The PDK used here is IHP SG13G2 with a modified .lib file: the timing, capacitance and power values were changed, while the .lef, .gds and wire RC files are unchanged. All results below are for the modified .lib, and differ from what the original PDK gives.

===== src/rtl/uart_ctrl_reg.sv =====
// Purpose : host write-side UART TX control register; config bits, TX holding FIFO, launch FSM.
// Latency : writes visible after the sampling edge; a byte pushed at edge k pops at k+1, start pulse follows.
// Backpr. : push into a full FIFO with no pop on that edge is dropped and flags tx_overflow.
// Ports   : clk/arst_n (sync, active-low); we/wmask/wdata host write; ovf_clr clears stickies;
//           tnsm_busy/tnsm_start/tnsm_data transmitter handshake; parity_en/parity_odd/loopback config;
//           fifo_empty/fifo_full/fifo_level occupancy; tx_overflow/ack_timeout sticky errors.
module uart_ctrl_reg #(
  parameter int FIFO_DEPTH  = 4,
  parameter int ACK_TIMEOUT = 8,
  localparam int LVL_W      = $clog2(FIFO_DEPTH) + 1
) (
  input  logic             clk,
  input  logic             arst_n,
  input  logic             we,
  input  logic [11:0]      wmask,
  input  logic [11:0]      wdata,
  input  logic             ovf_clr,
  input  logic             tnsm_busy,
  output logic             tnsm_start,
  output logic [7:0]       tnsm_data,
  output logic             parity_en,
  output logic             parity_odd,
  output logic             loopback,
  output logic             fifo_empty,
  output logic             fifo_full,
  output logic [LVL_W-1:0] fifo_level,
  output logic             tx_overflow,
  output logic             ack_timeout
);

  localparam int PTR_W = $clog2(FIFO_DEPTH);
  localparam int CNT_W = $clog2(ACK_TIMEOUT + 1);

  typedef enum logic [1:0] {IDLE, WAIT_BUSY, WAIT_DONE} state_t;

  state_t           state;
  logic [7:0]       mem [FIFO_DEPTH];
  logic [PTR_W-1:0] wr_ptr;
  logic [PTR_W-1:0] rd_ptr;
  logic [CNT_W-1:0] cnt;

  logic             push_req;
  logic             push_ok;
  logic             pop;
  logic             ovf_set;
  logic             ack_set;
  logic [LVL_W-1:0] lvl_next;

  // Byte-field mask bits have no effect on the tx byte; tie them off explicitly.
  logic unused_wmask;
  assign unused_wmask = ^wmask[7:0];

  assign push_req = we && wmask[8] && wdata[8];
  assign pop      = (state == IDLE) && !fifo_empty && !tnsm_busy;
  // A pop on the same edge frees the slot the push needs, so a full FIFO still accepts.
  assign push_ok  = push_req && (!fifo_full || pop);
  assign ovf_set  = push_req && fifo_full && !pop;
  // cnt holds the WAIT_BUSY cycles already elapsed after the start cycle; this edge ends cycle cnt+1.
  assign ack_set  = (state == WAIT_BUSY) && !tnsm_busy && (cnt == CNT_W'(ACK_TIMEOUT - 1));

  always_comb begin
    lvl_next = fifo_level;
    if (push_ok && !pop)
      lvl_next = fifo_level + LVL_W'(1);
    else if (pop && !push_ok)
      lvl_next = fifo_level - LVL_W'(1);
  end

  // Storage is not reset; occupancy is owned by the pointers and level.
  always_ff @(posedge clk) begin
    if (arst_n && push_ok)
      mem[wr_ptr] <= wdata[7:0];
  end

  always_ff @(posedge clk) begin
    if (!arst_n) begin
      state       <= IDLE;
      wr_ptr      <= '0;
      rd_ptr      <= '0;
      cnt         <= '0;
      fifo_level  <= '0;
      fifo_empty  <= 1'b1;
      fifo_full   <= 1'b0;
      tnsm_start  <= 1'b0;
      tnsm_data   <= '0;
      parity_en   <= 1'b0;
      parity_odd  <= 1'b0;
      loopback    <= 1'b0;
      tx_overflow <= 1'b0;
      ack_timeout <= 1'b0;
    end else begin
      if (we) begin
        if (wmask[9])  parity_en  <= wdata[9];
        if (wmask[10]) parity_odd <= wdata[10];
        if (wmask[11]) loopback   <= wdata[11];
      end

      if (push_ok) wr_ptr <= wr_ptr + PTR_W'(1);
      if (pop)     rd_ptr <= rd_ptr + PTR_W'(1);
      fifo_level <= lvl_next;
      fifo_empty <= (lvl_next == '0);
      fifo_full  <= (lvl_next == LVL_W'(FIFO_DEPTH));

      // Set beats clear when both land on the same edge.
      tx_overflow <= ovf_set || (tx_overflow && !ovf_clr);
      ack_timeout <= ack_set || (ack_timeout && !ovf_clr);

      tnsm_start <= 1'b0;
      case (state)
        IDLE: begin
          if (pop) begin
            tnsm_data  <= mem[rd_ptr];
            tnsm_start <= 1'b1;
            cnt        <= '0;
            state      <= WAIT_BUSY;
          end
        end
        WAIT_BUSY: begin
          if (tnsm_busy)
            state <= WAIT_DONE;
          else if (ack_set)
            state <= IDLE;  // byte is abandoned
          else
            cnt <= cnt + CNT_W'(1);
        end
        WAIT_DONE: begin
          if (!tnsm_busy)
            state <= IDLE;
        end
        default: state <= IDLE;
      endcase
    end
  end

endmodule


===== config.mk =====
export PLATFORM = ihp-sg13g2
export DESIGN_NAME = uart_ctrl_reg
export DESIGN_NICKNAME = d
export VERILOG_FILES = /design/src/rtl/uart_ctrl_reg.sv
export SDC_FILE = /design/constraint.sdc
export NUM_CORES = 1
export LEC_CHECK = 0
export BUFFER_PORTS_ARGS = -buffer_cell sg13g2_buf_2
export CORE_ASPECT_RATIO = 0.75
export CORE_MARGIN = 35
export CORE_UTILIZATION = 50
export CTS_CLUSTER_DIAMETER = 80
export DETAILED_ROUTE_END_ITERATION = 10
export GPL_TIMING_DRIVEN = 0
export LIB_FILES = /design/modified/sg13g2_stdcell_typ_1p20V_25C.lib
export PLACE_DENSITY = 0.76
export SYNTH_ARGS = -nofsm -noshare
export SYNTH_HDL_FRONTEND = slang
export SYNTH_SLANG_ARGS = --single-unit

===== constraint.sdc =====
create_clock -name clk -period 1 [get_ports clk]
set_input_delay 0.2 -clock clk [delete_from_list [all_inputs] [get_ports clk]]
set_output_delay 0.2 -clock clk [all_outputs]
set_load 0.02 [all_outputs]

===== ihp-sg13g2_excerpts/config.mk =====
# Excerpt of ihp-sg13g2/config.mk
# The design's config.mk overrides what is set with ?=.
export DONT_USE_CELLS += \
sg13g2_lgcp_1 \
sg13g2_sighold \
sg13g2_slgcp_1 \
sg13g2_dfrbp_2
export CORE_MARGIN ?= 17.5
export PLACE_DENSITY ?= 0.65
export MIN_ROUTING_LAYER    ?= Metal2
export MAX_ROUTING_LAYER    ?= Metal5

===== ihp-sg13g2_excerpts/tech.lef =====
# Excerpt of ihp-sg13g2/lef/sg13g2_tech.lef
LAYER Metal1
  TYPE ROUTING ;
  DIRECTION HORIZONTAL ;
  PITCH 0.42 ;
  WIDTH 0.16 ;
END Metal1
LAYER Metal2
  TYPE ROUTING ;
  DIRECTION VERTICAL ;
  PITCH 0.48 ;
  WIDTH 0.20 ;
END Metal2
LAYER Metal3
  TYPE ROUTING ;
  DIRECTION HORIZONTAL ;
  PITCH 0.42 ;
  WIDTH 0.20 ;
END Metal3
LAYER Metal4
  TYPE ROUTING ;
  DIRECTION VERTICAL ;
  PITCH 0.48 ;
  WIDTH 0.20 ;
END Metal4
LAYER Metal5
  TYPE ROUTING ;
  DIRECTION HORIZONTAL ;
  PITCH 0.42 ;
  WIDTH 0.20 ;
END Metal5
# Excerpt of ihp-sg13g2/lef/sg13g2_stdcell.lef
SITE CoreSite
  CLASS CORE ;
  SIZE 0.48 BY 3.78 ;
END CoreSite

===== ihp-sg13g2_excerpts/setRC.tcl =====
# Excerpt of ihp-sg13g2/setRC.tcl
# Resistance in kohm and capacitance in pF, per um of wire. Final timing uses extracted values instead.
set_layer_rc -layer Metal2 -resistance 2.53519E-03 -capacitance 1.69121E-04
set_layer_rc -layer Metal3 -resistance 1.54329E-03 -capacitance 1.82832E-04
set_layer_rc -layer Metal4 -resistance 6.31424E-04 -capacitance 1.66454E-04
set_layer_rc -layer Metal5 -resistance 6.84051E-04 -capacitance 8.57431E-05
set_wire_rc -signal -resistance 2.07259E-03 -capacitance 1.73072E-04
set_wire_rc -clock -resistance 2.48603E-03 -capacitance 1.44812E-04

===== ihp-sg13g2_excerpts/modified/cells.lib =====
/* Modified .lib (not the original IHP SG13G2 values) */
/* An excerpt, not the whole library; the values are the modified ones that the flow read. Cells:
   for some kinds of gate, the type with the most instances after synthesis of run 1. It also covers
   part of the worst setup path after synthesis of run 1. Delay tables are given for some arcs of
   that path, cut to the rows and columns near its slews and loads. Of an arc's conditions, only
   those that set its delay on the path are kept. Further tables are examples, with their first few
   index points only. Other cells, attributes and tables are omitted. */
/* /design/modified/sg13g2_stdcell_typ_1p20V_25C.lib (modified) */
library (sg13g2_stdcell_typ_1p20V_25C) {
  delay_model : table_lookup;
  capacitive_load_unit (1,pf);
  leakage_power_unit : "1pW";
  time_unit : "1ns";
  voltage_unit : "1V";
  nom_voltage : 1.2;
  power_lut_template (POWER_7x7ds1) {
    variable_1 : input_transition_time;
    variable_2 : total_output_net_capacitance;
  }
  lu_table_template (TIMING_DELAY_7x7ds1) {
    variable_1 : input_net_transition;
    variable_2 : total_output_net_capacitance;
  }
  power_lut_template (passive_POWER_7x1ds1) {
    variable_1 : input_transition_time;
  }
  cell (sg13g2_a21o_1) {
    area : 12.7008;
    pin (X) {
      direction : "output";
      function : "((A1*A2)+B1)";
      timing () {
        related_pin : "A2";
        timing_sense : positive_unate;
        timing_type : combinational;
        when : "!B1";
        cell_fall (TIMING_DELAY_7x7ds1) {
          index_1 ("0.0186, 0.0966");
          index_2 ("0.001, 0.0234");
          values ( \
            "0.0824535, 0.135327", \
            "0.108079, 0.161492" \
          );
        }
      }
    }
    pin (A1) {
      direction : "input";
      capacitance : 0.00211971;
    }
    pin (A2) {
      direction : "input";
      capacitance : 0.00218973;
    }
    pin (B1) {
      direction : "input";
      capacitance : 0.00205267;
    }
  }
  cell (sg13g2_a21oi_1) {
    area : 9.072;
    cell_leakage_power : 240.402;
    pin (Y) {
      direction : "output";
      function : "!((A1*A2)+B1)";
    }
    pin (A1) {
      direction : "input";
      capacitance : 0.00235086;
    }
    pin (A2) {
      direction : "input";
      capacitance : 0.0023786;
    }
    pin (B1) {
      direction : "input";
      capacitance : 0.00224507;
    }
  }
  cell (sg13g2_and2_1) {
    area : 9.072;
    cell_leakage_power : 159.628;
    pin (X) {
      direction : "output";
      function : "(A*B)";
      timing () {
        related_pin : "A";
        timing_sense : positive_unate;
        timing_type : combinational;
        cell_rise (TIMING_DELAY_7x7ds1) {
          index_1 ("0.0186, 0.0966");
          index_2 ("0.001, 0.0234, 0.039");
          values ( \
            "0.0457453, 0.0932066, 0.123362", \
            "0.0679562, 0.116089, 0.146192" \
          );
        }
      }
    }
    pin (A) {
      direction : "input";
      capacitance : 0.00244086;
    }
    pin (B) {
      direction : "input";
      capacitance : 0.00243468;
    }
  }
  cell (sg13g2_buf_1) {
    area : 7.2576;
    cell_leakage_power : 162.166;
    pin (X) {
      direction : "output";
      function : "A";
    }
    pin (A) {
      direction : "input";
      capacitance : 0.00217285;
    }
  }
  cell (sg13g2_buf_4) {
    area : 14.5152;
    pin (X) {
      direction : "output";
      function : "A";
      timing () {
        related_pin : "A";
        timing_sense : positive_unate;
        timing_type : combinational;
        cell_fall (TIMING_DELAY_7x7ds1) {
          index_1 ("0.0186, 0.0966");
          index_2 ("0.001, 0.0936");
          values ( \
            "0.0493312, 0.10005", \
            "0.0788776, 0.130393" \
          );
        }
      }
    }
    pin (A) {
      direction : "input";
      capacitance : 0.00355406;
    }
  }
  cell (sg13g2_dfrbpq_1) {
    area : 48.9888;
    cell_leakage_power : 1291.61;
    pin (Q) {
      direction : "output";
      function : "IQ";
      timing () {
        related_pin : "CLK";
        timing_sense : non_unate;
        timing_type : rising_edge;
        cell_rise (TIMING_DELAY_7x7ds1) {
          index_1 ("0.0186, 0.0966");
          index_2 ("0.001, 0.0234, 0.039");
          values ( \
            "0.129739, 0.183891, 0.219844", \
            "0.160923, 0.215553, 0.251601" \
          );
        }
      }
    }
    pin (CLK) {
      direction : "input";
      capacitance : 0.00240962;
      internal_power () {
        rise_power (passive_POWER_7x1ds1) {
          index_1 ("0.0186, 0.0966, 0.174");
          values ( \
            "0.0149132, 0.0143917, 0.0144273" \
          );
        }
      }
    }
    pin (D) {
      direction : "input";
      capacitance : 0.00123507;
    }
    pin (RESET_B) {
      direction : "input";
      capacitance : 0.00442539;
    }
    ff (IQ,IQN) {
      clear : "RESET_B'";
      clocked_on : "CLK";
      next_state : "D";
    }
  }
  cell (sg13g2_inv_1) {
    area : 5.4432;
    cell_leakage_power : 130.417;
    pin (Y) {
      direction : "output";
      function : "!(A)";
      timing () {
        related_pin : "A";
        timing_sense : negative_unate;
        timing_type : combinational;
        cell_rise (TIMING_DELAY_7x7ds1) {
          index_1 ("0.0186, 0.0966");
          index_2 ("0.001, 0.0234, 0.039");
          values ( \
            "0.0102824, 0.0424484, 0.0640685", \
            "0.0199167, 0.0636895, 0.086171" \
          );
        }
      }
    }
    pin (A) {
      direction : "input";
      capacitance : 0.00263805;
    }
  }
  cell (sg13g2_mux2_1) {
    area : 18.144;
    cell_leakage_power : 396.606;
    pin (X) {
      direction : "output";
      function : "(!S*A0)+(S*A1)";
      timing () {
        related_pin : "S";
        timing_sense : negative_unate;
        timing_type : combinational;
        when : "(A0 * !A1)";
        cell_fall (TIMING_DELAY_7x7ds1) {
          index_1 ("0.174, 0.3294");
          index_2 ("0.001, 0.0234, 0.039");
          values ( \
            "0.129488, 0.173633, 0.198019", \
            "0.149934, 0.194141, 0.218461" \
          );
        }
      }
      internal_power () {
        related_pin : "S";
        rise_power (POWER_7x7ds1) {
          index_1 ("0.0186, 0.0966, 0.174");
          index_2 ("0.001, 0.0234");
          values ( \
            "0.0108014, 0.0112543", \
            "0.0106927, 0.0111226", \
            "0.0106555, 0.0110012" \
          );
        }
      }
    }
    pin (A0) {
      direction : "input";
      capacitance : 0.00241908;
    }
    pin (A1) {
      direction : "input";
      capacitance : 0.00250961;
    }
    pin (S) {
      direction : "input";
      capacitance : 0.00439377;
    }
  }
  cell (sg13g2_nand2_1) {
    area : 7.2576;
    cell_leakage_power : 166.553;
    pin (Y) {
      direction : "output";
      function : "!(A*B)";
      timing () {
        related_pin : "A";
        timing_sense : negative_unate;
        timing_type : combinational;
        cell_rise (TIMING_DELAY_7x7ds1) {
          index_1 ("0.0186, 0.0966");
          index_2 ("0.001, 0.0234");
          values ( \
            "0.011359, 0.0434302", \
            "0.0218528, 0.0647565" \
          );
        }
      }
      internal_power () {
        related_pin : "B";
        rise_power (POWER_7x7ds1) {
          index_1 ("0.0186, 0.0966, 0.174");
          index_2 ("0.001, 0.0234");
          values ( \
            "0.00182224, 0.00196007", \
            "0.00167973, 0.0018329", \
            "0.00178841, 0.00177529" \
          );
        }
      }
    }
    pin (A) {
      direction : "input";
      capacitance : 0.00294365;
    }
    pin (B) {
      direction : "input";
      capacitance : 0.00303768;
    }
  }
  cell (sg13g2_nor2_1) {
    area : 7.2576;
    cell_leakage_power : 169.164;
    pin (Y) {
      direction : "output";
      function : "!(A+B)";
    }
    pin (A) {
      direction : "input";
      capacitance : 0.0031319;
    }
    pin (B) {
      direction : "input";
      capacitance : 0.00300663;
    }
  }
  cell (sg13g2_nor4_2) {
    area : 21.7728;
    pin (Y) {
      direction : "output";
      function : "!(A+B+C+D)";
      timing () {
        related_pin : "D";
        timing_sense : negative_unate;
        timing_type : combinational;
        cell_rise (TIMING_DELAY_7x7ds1) {
          index_1 ("0.0186, 0.0966");
          index_2 ("0.001, 0.0468");
          values ( \
            "0.0460768, 0.251536", \
            "0.0640375, 0.270493" \
          );
        }
      }
    }
    pin (A) {
      direction : "input";
      capacitance : 0.00593165;
    }
    pin (B) {
      direction : "input";
      capacitance : 0.00588867;
    }
    pin (C) {
      direction : "input";
      capacitance : 0.00584222;
    }
    pin (D) {
      direction : "input";
      capacitance : 0.00569999;
    }
  }
  cell (sg13g2_o21ai_1) {
    area : 9.072;
    cell_leakage_power : 284.94;
    pin (Y) {
      direction : "output";
      function : "!((A1+A2)*B1)";
      timing () {
        related_pin : "A1";
        timing_sense : negative_unate;
        timing_type : combinational;
        cell_rise (TIMING_DELAY_7x7ds1) {
          index_1 ("0.0186, 0.0966");
          index_2 ("0.001, 0.0234, 0.039");
          values ( \
            "0.0601573, 0.201264, 0.297886", \
            "0.0858135, 0.230429, 0.327305" \
          );
        }
      }
    }
    pin (A1) {
      direction : "input";
      capacitance : 0.00330412;
    }
    pin (A2) {
      direction : "input";
      capacitance : 0.00327379;
    }
    pin (B1) {
      direction : "input";
      capacitance : 0.00314544;
    }
  }
  cell (sg13g2_or4_1) {
    area : 14.5152;
    cell_leakage_power : 150.172;
    pin (X) {
      direction : "output";
      function : "(A+B+C+D)";
      timing () {
        related_pin : "C";
        timing_sense : positive_unate;
        timing_type : combinational;
        cell_fall (TIMING_DELAY_7x7ds1) {
          index_1 ("0.0186, 0.0966, 0.174");
          index_2 ("0.001, 0.0234");
          values ( \
            "0.13299, 0.202302", \
            "0.153492, 0.223314", \
            "0.170585, 0.24109" \
          );
        }
      }
    }
    pin (A) {
      direction : "input";
      capacitance : 0.00248434;
    }
    pin (B) {
      direction : "input";
      capacitance : 0.00239726;
    }
    pin (C) {
      direction : "input";
      capacitance : 0.00236581;
    }
    pin (D) {
      direction : "input";
      capacitance : 0.002287;
    }
  }
  cell (sg13g2_tiehi) {
    area : 7.2576;
    cell_leakage_power : 114.971;
    pin (L_HI) {
      direction : "output";
      function : "1";
    }
  }
  cell (sg13g2_xnor2_1) {
    area : 14.5152;
    cell_leakage_power : 223.982;
    pin (Y) {
      direction : "output";
      function : "!(A^B)";
      timing () {
        related_pin : "A";
        timing_sense : non_unate;
        timing_type : combinational;
        cell_rise (TIMING_DELAY_7x7ds1) {
          index_1 ("0.0186, 0.0966");
          index_2 ("0.001, 0.0234");
          values ( \
            "0.0451488, 0.154724", \
            "0.0680084, 0.181424" \
          );
        }
      }
    }
    pin (A) {
      direction : "input";
      capacitance : 0.00455365;
    }
    pin (B) {
      direction : "input";
      capacitance : 0.00412153;
    }
  }
}

# results with the modified .lib
; ---- Yosys cells after proc, flatten, opt, wreduce, memory -nomap -nowiden
; Memory sizes are Yosys's and may differ from the RTL's. A register that Yosys moved wholly into a read port is not among the register bits.
; Index checks and enable logic that the tools add are counted.
[word_totals]
reg_bits = 21
latch_bits = 0
ram_bits = 32
rom_bits = 0
out_inout_bits = 19
wordCells = 76
n_memories = 1
[classes]
addsub = 5
n_mul = 0
div_mod_pow = 0
n_lt_le_gt_ge = 0
n_eq_ne = 9
n_shift = 0
mux = 14
bitwise_logic = 0
reduce_logical = 34
[mem_list]
columns = name, depth, word_bits, read_ports, rd_ports_with_merged_regs, wr, line
row1 = mem, 4, 8, 1, 1, 1, 37  ; logic [7:0] mem [FIFO_DEPTH];
[op_table]
columns = operator, n
row1 = 1-bit logical AND, 14
row2 = 4-bit two-way mux, 3
row3 = 2-bit AND reduction, 5
row4 = 2-bit two-way mux, 4
row5 = "2-bit inequality test, second input constant", 4
row6 = 4-bit one-hot mux with 2 select lines, 1
row7 = 1-bit logical NOT, 7
row8 = 3-bit two-way mux, 2
row9 = 2-bit one-hot mux with 3 select lines, 1
row10 = "2-bit by 1-bit adder with 2-bit output, second input constant", 2
row11 = "4-bit by 1-bit adder with 4-bit output, second input constant", 1
row12 = "4-bit by 3-bit equality test with 1-bit output, second input constant", 1
row13 = 4-bit AND reduction, 1
row14 = "3-bit by 1-bit adder with 3-bit output, second input constant", 1
row15 = "3-bit equality test, second input constant", 1
row16 = 3-bit logical NOT, 1
row17 = 1-bit logical OR, 3
row18 = 1-bit two-way mux, 3
row19 = "3-bit inequality test, second input constant", 1
row20 = 3-bit AND reduction, 1
row21 = "3-bit by 1-bit subtractor with 3-bit output, second input constant", 1
row22 = "2-bit by 1-bit equality test with 1-bit output, second input constant", 1
row23 = "2-bit equality test, second input constant", 1
row24 = 2-bit logical NOT, 1
row25 = 2-bit nonzero test, 1

; ---- Depth between registers and ports, before layout
; Gate-level depths: netlist of run 1.
[depth]
depth_word = 10
mapped_depth = 6
depth_no_buf = 4

; ---- Worst setup path before layout of run 1
; No wires, ideal clock.
[synth_timing]
path_kind = input to register
startpoint = input tnsm_busy
endpoint = memory mem[1][0]
setup_time_ns = 0.098
arrival_time_ns = 0.874
path_slack_ns = 0.028
stages = 5
path_buffers = 1
path_cell_list = or4_1 -> buf_4 -> a21o_1 -> nor4_2 -> mux2_1
[synth_between]
elab_chain_cells = 7
[synth_rtl]
columns = element, line
row1 = "start, declared", 18  ; input logic tnsm_busy,
row2 = 1-bit logical NOT, -
row3 = 1-bit logical AND, 54  ; assign pop = (state == IDLE) && !fifo_empty && !tnsm_busy;
row4 = 1-bit logical OR, 56  ; assign push_ok = push_req && (!fifo_full || pop);
row5 = 1-bit logical AND, 56
row6 = 1-bit logical AND, 71  ; if (arst_n && push_ok)
row7 = 1-bit two-way mux, 71
row8 = 1-bit two-way mux (not written as such), 72  ; mem[wr_ptr] <= wdata[7:0];
row9 = "end, declared", 37
; No other way between the ends.

; ---- Final worst setup path of run 1
[layout_timing]
startpoint = register state[0]
endpoint = memory mem[2][2]
[layout_between]
elab_chain_cells = 8
[layout_rtl]
columns = element, line
row1 = "start, declared", 36  ; state_t state;
row2 = "start signal, assigned", 77  ; state <= IDLE;
row3 = "start signal, assigned", 115  ; state <= WAIT_BUSY;
row4 = "start signal, assigned", 120  ; state <= WAIT_DONE;
row5 = 2-bit logical NOT, 54
row6 = 1-bit logical AND (2 in series), 54
row7 = 1-bit logical OR, 56
row8 = 1-bit logical AND, 56
row9 = 1-bit logical AND, 71
row10 = 1-bit two-way mux, 71
row11 = 1-bit two-way mux (not written as such), 72
; No other way between the ends.

; ---- Use of the excerpt's cells after synthesis of run 1
[synth_cells_by_type]
columns = lib_cell, n, total_area_um2
row1 = dfrbpq_1, 61, 2988.3
row2 = mux2_1, 34, 616.9
row3 = nand2_1, 32, 232.2
row4 = a21oi_1, 22, 199.6
row5 = nor2_1, 10, 72.6
row6 = buf_1, 8, 58.1
row7 = o21ai_1, 5, 45.4
row8 = inv_1, 4, 21.8
row9 = xnor2_1, 3, 43.5
row10 = and2_1, 3, 27.2
row11 = or4_1, 2, 29.0
row12 = a21o_1, 2, 25.4
row13 = nor4_2, 1, 21.8
row14 = buf_4, 1, 14.5
row15 = tiehi, 1, 7.3
row16 = types not in the excerpt (15), 39, 629.6
row17 = all cells, 228, 5033.1

; ---- Slew, load and delay along the worst setup path after synthesis of run 1
; No wires, ideal clock.
[synth_launch]
path_kind = input to register
port_arrival_ns = 0.2000
[synth_arcs]
columns = lib_cell, arc, edge_in_out, input_transition_ns, output_load_pF, cell_delay_ns
row1 = or4_1, C to X, fall to fall, 0.0000, 0.0034, 0.1355
row2 = buf_4, A to X, fall to fall, 0.0347, 0.0155, 0.0634
row3 = a21o_1, A2 to X, fall to fall, 0.0217, 0.0136, 0.1133
row4 = nor4_2, D to Y, fall to rise, 0.0480, 0.0378, 0.2184
row5 = mux2_1, S to X, rise to fall, 0.2744, 0.0012, 0.1432
[synth_path_end]
arrival_time_ns = 0.8738
required_time_ns = 0.9022
path_slack_ns = 0.0284

# results with the modified .lib
==> qor.yml, run 1 <==
yosysTopAreaCell: "dfrbpq_1"
crit_buf_inv: 2
drc: 0
crit_family: "simple AND/OR/NAND/NOR gates"
max-slew-margin-rel: 0.8853
wl_mm: 9.075
cpPeakStageDelay_ns: 0.17
finalPower_mw: 8.148
ys_seq_area_frac: 0.5937
finalCritPeriodShare: 0.9783
pin_count: 48
yosysWarnings: 1
path_cells: "or4_1 -> buf_4 -> a21oi_1 -> nand4_1 -> buf_1 -> mux2_1"
r2r_start: "state[0]"
dp_slack_ns: -0.1900
status: "finished, violations left"
grt_max_degree: 17
fin_cells: 358
wl_metal3_mm: 4.062
clock_latency_ns: 0.24
tap_cells: 0
overflow: 0
clkTransAtPathRegs_ns: 0.02
ys.flop_type: "dfrbpq_1"
viasPerCell: 5.436
final-max-slew-violation-count: 0
cts-root-buf: "buf_4"
drt-metal2-wl_mm: 4.905
grt_pass1_wl_mm: 13.59
worstHoldEndpoint: "parity_en"
setup_viol: 0
rr_worst_depth: 6
synth-seq-cells: 61
die_h_um: 156.9
drtPass1Iterations: 4
cts_tree: "done"
nNetsFinal: 386
cts_hold_buf: 0
max_freq_mhz: 1022
violations: "fanout limit"
cap_violations: 0
power_leakage_nw: 468.2
skew_ns: 0.002141
fin_ws_ns: 0.02170
first_iter_violations: 93
peakVddDrop_mv: 36.08
diodes: 0
antenna_found_initial: 0
antenna_left: 0
final.min_clock_period_ns: 0.9783
crit_path_max_fanout: 8
placed_cells: 335
rrSetupSlack_ns: 0.02
num_vias: 1946
port_buffers: 39
p_per_area_mw_per_mm2: 1278
cp_slowest_cell: "or4_1"
synth_area_leaders: "dfrbpq_1, mux2_1, mux4_1"
routabilityCongestion: 0.5152
synth_cells: 228
synth_cell_types: 30
worstMarginPinSlew_ns: 0.2876
hold_viol: 0
syn_avg_cell_area_sq_um: 22.08
critical_path_class: "reg2reg"
crit_arrival_ns: 1.13
routed-wl-metal4_um: 108
wl_per_cell_um: 25.35
r2r-end: "mem[2][2]"
rows: 22
netlist_area_sq_mm: 0.005033
clockBufferDepth: 2
synth_top_area_frac: 0.5937
first_global_vias: 2007
coreArea_sq_mm: 0.009620
endpoint_kind: "flip-flop"
fin_util: 0.6628
die-area_sq_mm: 0.02916
clock-sinks: 61
cts_max_level: 4
hold_depth: 3
dp_hpwl_mm: 7.015
cts_made_buffers: 17
hold_path.startpoint: "wdata[9]"
initial_core_util: 0.5232
area_delta_synth_final_pct: 26.68
hold_path_class: "in2reg"
drv_fanout: 1
drive_gt1_frac: 0.1927
grt_usage: 0.04265
cp-start-kind: "flip-flop"
die_w_um: 185.9
required_ns: 1.15
metal layers:
layer	track usage	vias to the layer above	share of wire
Metal1	-	1069	-
Metal4	0	0	0.012
Metal2	0.1024	836	0.54
Metal3	0.07144	41	0.45
Metal5	0	-	0
per-stage QoR:
step | cell area, sq um | TNS, ns | hold WS, ns
2_1_floorplan | 5469 | 0 | 0.1882
3_5_place_dp | 5880 | -3.623 | 0.2086
4_1_cts | 6354 | 0 | 0.07512
5_1_grt | 6376 | -0.01966 | 0.06720
6_report | 6376 | 0 | 0.08661
3_3_place_gp | 5822 | -3.010 | 0.1956
how the worst max path moves through the flow:
stage,start,endpoint,slack [ns],cells after the start
final,state[0],mem[2][2],0.02,6
after global routing,state[0],mem[2][6],-0.008,6
after CTS,state[0],mem[1][0],0.003,6
after detailed placement,tnsm_busy,mem[1][3],-0.19,7
after global placement,tnsm_busy,mem[1][4],-0.19,6
after floorplan,tnsm_busy,mem[1][0],0.03,5
kinds of logic (layout without fill, tap and decap cells):
logic type / after synthesis / count (layout) / synth area share
buffers and inverters: 14 / 84 / 0.02055
multiplexers: 42 / 42 / 0.1831
AO/OA/AOI/OAI: 30 / 30 / 0.05587
AND/OR/NAND/NOR: 76 / 76 / 0.1337
other: 1 / 61 / 0.001442
XOR/XNOR: 4 / 4 / 0.01154
flip-flops: 61 / 61 / 0.5937
area by class of cell:
| class | instances | area, sq um |
|---|---|---|
| multi-input combinational | 152 | 1947 |
| buffer | 10 | 87.09 |
| clock buffer | 20 | 419.1 |
| timing repair buffer | 50 | 466.3 |
| fill | 472 | 3244 |
| sequential | 61 | 2992 |
| tie | 61 | 442.7 |
| inverter | 4 | 21.77 |
registers in the layout, summed over array words and instances (netlist names):
signal	count
cnt	4
rd_ptr	2
parity_en	1
fifo_full	1
state	2
tx_overflow	1
parity_odd	1
fifo_level	3
mem	32
wr_ptr	2
tnsm_start	1
tnsm_data	8
ack_timeout	1
fifo_empty	1
loopback	1
tightest hold or removal path, cell delays in order:
cell and delay [ns]:
buf_2 0.05, nand3_1 0.02, a21oi_1 0.04
placed cells by master, fill, tap and decap left out, types with 3 or more instances in the layout:
master,count
o21ai_1,5
nand2b_1,5
dfrbpq_1,59
buf_8,18
tiehi,61
buf_1,17
a21oi_1,22
mux4_1,8
nand3_1,7
nor3_1,3
buf_4,3
and2_1,3
nor2_1,10
nand2_1,32
inv_1,4
buf_2,42
mux2_1,34
xnor2_1,3
power breakdown:
part	internal [mW]	switching, mW
clock	2.00	0.618
sequential	4.85	0.0773
combinational	0.366	0.239
repair_timing:
action                                  in CTS  in global routing
setup buffers                                1                  2
resized for setup                            6                  2
pin swaps                                    1                  1
endpoints found under the setup margin      18                 14
cell usage after synthesis, drive strengths merged (3+ instances only):
cell type	count
and2	3
mux2	34
xnor2	3
nand2	32
dfrbpq	61
mux4	8
nand3	7
nor4	4
buf	10
o21ai	5
nand2b	5
nor3	4
a21oi	22
inv	4
nor2	10
(Power assumes the default switching activity.)
==> run 2, diff against run 1 <==
--- a/config.mk
+++ b/config.mk
@@ -8,12 +8,12 @@
 export BUFFER_PORTS_ARGS = -buffer_cell sg13g2_buf_2
 export CORE_ASPECT_RATIO = 0.75
 export CORE_MARGIN = 35
-export CORE_UTILIZATION = 50
+export CORE_UTILIZATION = 60
 export CTS_CLUSTER_DIAMETER = 80
 export DETAILED_ROUTE_END_ITERATION = 10
 export GPL_TIMING_DRIVEN = 0
 export LIB_FILES = /design/modified/sg13g2_stdcell_typ_1p20V_25C.lib
-export PLACE_DENSITY = 0.76
+export PLACE_DENSITY = 0.86
 export SYNTH_ARGS = -nofsm -noshare
 export SYNTH_HDL_FRONTEND = slang
 export SYNTH_SLANG_ARGS = --single-unit
==> constraint.sdc (replaced) <==
create_clock -name clk -period 1.2 [get_ports clk]
set_input_delay 0.24 -clock clk [delete_from_list [all_inputs] [get_ports clk]]
set_output_delay 0.24 -clock clk [all_outputs]
set_load 0.02 [all_outputs]
# results with the modified .lib
==> run 2 against run 1 <==
The run still ends with fanout limit unresolved; count of clock-buffer cells in the layout unchanged; hold slack gained 0.034 ns; critical path type unchanged; register-to-register slack better by 0.10 ns; largest power group unchanged; sequential power fell by 17%; flip-flop and latch count did not move.
==> qor.yml, run 2 (same netlist as run 1, synthesis figures left out) <==
status: "finished, violations left"
violations: "fanout limit"
required_ns: 1.35
fin_area_sq_mm: 0.006300
die-area_sq_mm: 0.02624
tap_cells: 0
cts_max_level: 4
finalCritPeriodShare: 0.8978
rsz0062_at_grt: "false"
antenna_found_initial: 0
hold_viol: 0
die_w_um: 175.8
pin_count: 48
fin_util: 0.7891
die_h_um: 149.3
most-common-layout-cells: "dfrbpq_1, tiehi, buf_2"
cts_made_buffers: 17
drive_gt1_frac: 0.1775
cts-root-buf: "buf_4"
drv_fanout: 1
peakVddDrop_mv: 13.13
rows: 20
initial_core_util: 0.6305
setup_viol: 0
cp_common_cell: "buf_1"
nNetsFinal: 383
port_buffers: 39
worstMarginPinSlew_ns: 0.4078
critical_path_class: "reg2reg"
reg.largest.list: "mem (32), tnsm_data (8), cnt (4)"
cp-start-kind: "flip-flop"
clockBufferDepth: 2
routabilityCongestion: 0.5238
multi_input_area_sq_mm: 0.001934
wl_per_cell_um: 26.23
overflow: 0
crit_family: "simple AND/OR/NAND/NOR gates"
final.min_clock_period_ns: 1.077
finalPower_mw: 6.804
regArea_sq_mm: 0.002988
cts_setup_buffers: 0
crit_arrival_ns: 1.23
grt_max_degree: 17
dp_hpwl_mm: 7.099
max_freq_mhz: 928.2
hold_depth: 3
clock-sinks: 61
first_iter_violations: 144
antenna_left: 0
clkTransAtPathRegs_ns: 0.02
viasPerCell: 5.569
power_leakage_nw: 283.8
ctsResizeCount: 0
path_cells: "nor4_1 -> buf_1 -> buf_1 -> xnor2_1 -> nor2_1"
grt_usage: 0.04822
top_register: "mem"
drtPass1Iterations: 4
whs_ns: 0.1201
cp_slowest_cell: "nor4_1"
diodes: 0
drc: 0
p_per_area_mw_per_mm2: 1080
coreArea_sq_mm: 0.007983
crit_path_max_fanout: 8
largest_reg_flops: 32
crit_buf_inv: 2
cpPeakStageDelay_ns: 0.35
final-max-slew-violation-count: 0
skew_ns: 0.002713
cap_violations: 0
cp.depth: 5
endpoint_kind: "flip-flop"
hold_path_class: "in2reg"
clock_latency_ns: 0.25
first_global_vias: 2066
dpl-instance-area_sq_mm: 0.005880
wl_mm: 9.313
num_vias: 1977
rr_worst_depth: 5
cts_hold_buf: 0
fill_cells: 326
cts_tree: "done"
area_delta_synth_final_pct: 25.16
grt_pass1_wl_mm: 13.99
max-slew-margin-rel: 0.8374
run 2: changes by cell type in the layout (fill, tap and decap cells not counted), sizes merged:
cell,change
buf,-3
run 2: through the flow:
stage / setup WS (ns) / std cells / TNS [ns]
finish: 0.1227 / 355 / 0
global route: 0.05720 / 355 / 0
global placement: -0.05145 / 327 / -0.4210
detailed placement: 0.01596 / 335 / 0
floorplan: 0.1884 / 288 / 0
CTS: 0.1278 / 355 / 0
run 2: path summary, 6_finish.rpt:
check	end	slack [ns]	from
setup / recovery	rd_ptr[0]	0.12	state[0]
hold / removal	parity_odd	0.12	wdata[10]
setup reg to reg	rd_ptr[0]	0.12	state[0]
hold reg to reg	cnt[3]	0.21	cnt[3]
run 2: area by class of cell:
class                   count  area share
plain buffers              10     0.01296
clock buffers              20     0.06653
inverters                   4    0.003456
multi-input cells         152      0.3070
flip-flops and latches     61      0.4744
tie cells                  61     0.07028
repair buffers             47     0.06538
run 2: power breakdown:
group	internal (mW)	switching [mW]	total, mW
clock	1.67	0.522	2.19
sequential	4.04	0.0677	4.11
combinational	0.302	0.207	0.509
run 2: worst register-to-register path, stage by stage (launching register included):
cell and delay (ns):
dfrbpq_1 0.16, nor4_1 0.35, buf_1 0.15, buf_1 0.16, xnor2_1 0.11, nor2_1 0.04
run 2: metal layers:
metal   vias up  GRT usage  wire, um
Metal1     1061          -         -
Metal4        0          0       168
Metal3       31    0.07663      4059
Metal2      885     0.1214      5086
Metal5        -          0         0
==> run 3, diff against run 2 <==
--- a/config.mk
+++ b/config.mk
@@ -5,7 +5,7 @@
 export SDC_FILE = /design/constraint.sdc
 export NUM_CORES = 1
 export LEC_CHECK = 0
-export BUFFER_PORTS_ARGS = -buffer_cell sg13g2_buf_2
+export BUFFER_PORTS_ARGS = -buffer_cell sg13g2_buf_4
 export CORE_ASPECT_RATIO = 0.75
 export CORE_MARGIN = 35
 export CORE_UTILIZATION = 60
# results with the modified .lib
==> run 3 against run 2 <==
Count of clock-buffer cells in the layout unchanged; clock skew decreased by 0.00065 ns; final area increased by 3.4%; wire length increased by 2.8%; critical path type unchanged; via count decreased by 0.76%; the run still ends with fanout limit unresolved; critical endpoint unchanged; sequential share of layout area decreased by 1.5 points; largest power group unchanged; sequential power about the same; cell count unchanged.
==> qor.yml, run 3 (same netlist as run 1, synthesis figures left out) <==
nNetsFinal: 383
wl_per_cell_um: 26.97
cap_violations: 0
rrSetupSlack_ns: 0.12
top_register: "mem"
grt_usage: 0.05033
cts_setup_buffers: 0
finalCritPeriodShare: 0.8959
dp_hpwl_mm: 7.479
area_delta_synth_final_pct: 29.38
hold_path_class: "in2reg"
path_cells: "nor4_1 -> buf_1 -> buf_1 -> xnor2_1 -> nor2_1"
first_iter_violations: 160
ctsResizeCount: 0
drc: 0
rows: 20
num_vias: 1962
fin_area_sq_mm: 0.006512
cts_tree: "done"
status: "finished, violations left"
cts_max_level: 4
placed_cells: 335
viasPerCell: 5.527
most-common-layout-cells: "dfrbpq_1, tiehi, buf_4"
worstHoldEndpoint: "state[1]"
cpPeakStageDelay_ns: 0.35
drtPass1Iterations: 4
violations: "fanout limit"
tap_cells: 0
overflow: 0
diodes: 0
r2r-end: "rd_ptr[0]"
wl_mm: 9.573
skew_ns: 0.002068
p_per_area_mw_per_mm2: 1052
clockBufferDepth: 2
power_leakage_nw: 271.4
reg.largest.list: "mem (32), tnsm_data (8), cnt (4)"
hold_path.startpoint: "tnsm_busy"
whs_ns: 0.1081
coreArea_sq_mm: 0.007983
fill_cells: 297
die_h_um: 149.3
final.min_clock_period_ns: 1.075
antenna_found_initial: 0
endpoint_kind: "flip-flop"
crit_path_max_fanout: 8
cts_hold_buf: 0
cts-root-buf: "buf_4"
crit_arrival_ns: 1.22
cp_slowest_cell: "nor4_1"
final-max-slew-violation-count: 0
r2r_start: "state[1]"
initial_core_util: 0.6305
drive_gt1_frac: 0.1775
cp-start-kind: "flip-flop"
pin_count: 48
required_ns: 1.35
first_global_vias: 2069
clkTransAtPathRegs_ns: 0.02
worstMarginPinSlew_ns: 0.4021
hold_viol: 0
critical_path_class: "reg2reg"
fin_cells: 355
routabilityCongestion: 0.5118
die_w_um: 175.8
port_buffers: 39
cts_made_buffers: 17
die-area_sq_mm: 0.02624
clock_latency_ns: 0.25
cp_common_cell: "buf_1"
fin_ws_ns: 0.1249
grt_pass1_wl_mm: 14.46
max_freq_mhz: 930.1
peakVddDrop_mv: 8.244
clock-sinks: 61
setup_viol: 0
dpl-instance-area_sq_mm: 0.006093
rr_worst_depth: 5
rsz0062_at_grt: "false"
hold_depth: 3
drv_fanout: 1
largest_reg_flops: 32
grt_max_degree: 17
antenna_left: 0
dp_slack_ns: 0.006385
max-slew-margin-rel: 0.8396
-- run 3: cell count changes in the layout (fill, tap and decap cells not counted) --
cell and change:
buf_2 -39, buf_4 +39
-- run 3: final cells by class --
type	count	area [sq um]	share of cell area
inverter	4	21.77	0.003344
clock buffer	20	419.1	0.06436
buffer	10	81.65	0.01254
multi-input combinational	152	1934	0.2970
tie	61	442.7	0.06799
timing repair buffer	47	624.2	0.09585
sequential	61	2988	0.4589
-- run 3: how the worst max path moves through the flow --
stage	from	to	depth (start not counted)
floorplan	tnsm_busy	mem[1][0]	5
global placement	tnsm_busy	mem[1][6]	6
detailed placement	tnsm_busy	mem[1][7]	7
CTS	state[1]	rd_ptr[0]	5
global route	state[1]	rd_ptr[0]	5
finish	state[1]	rd_ptr[0]	5
-- run 3: critical path, delay by kind of cell, from the launching register on --
| family | cells | cell delay, ns |
|---|---|---|
| buffers and inverters | 2 | 0.33 |
| xor gates and xnor gates | 1 | 0.11 |
| and+or+nand+nor | 2 | 0.38 |
| DFF | 1 | 0.16 |
-- run 3: metrics by stage --
stage	power [mW]	util	TNS, ns
after floorplan	4.455	-	0
after global placement	4.654	0.7559	-0.2368
after detailed placement	4.686	0.7632	0
after CTS	6.868	0.8157	0
after global routing	7.000	0.8157	0
final	6.851	0.8157	0
-- run 3: power breakdown --
part | switching [mW] | internal, mW | total [mW]
combinational | 0.204 | 0.354 | 0.558
clock | 0.521 | 1.67 | 2.19
sequential | 0.0672 | 4.04 | 4.11
-- run 3: layer usage --
metal	GRT usage	wire, um	vias to the layer above
Metal5	0	0	-
Metal4	0	131	0
Metal3	0.07702	4082	32
Metal2	0.1305	5359	871
Metal1	-	-	1059
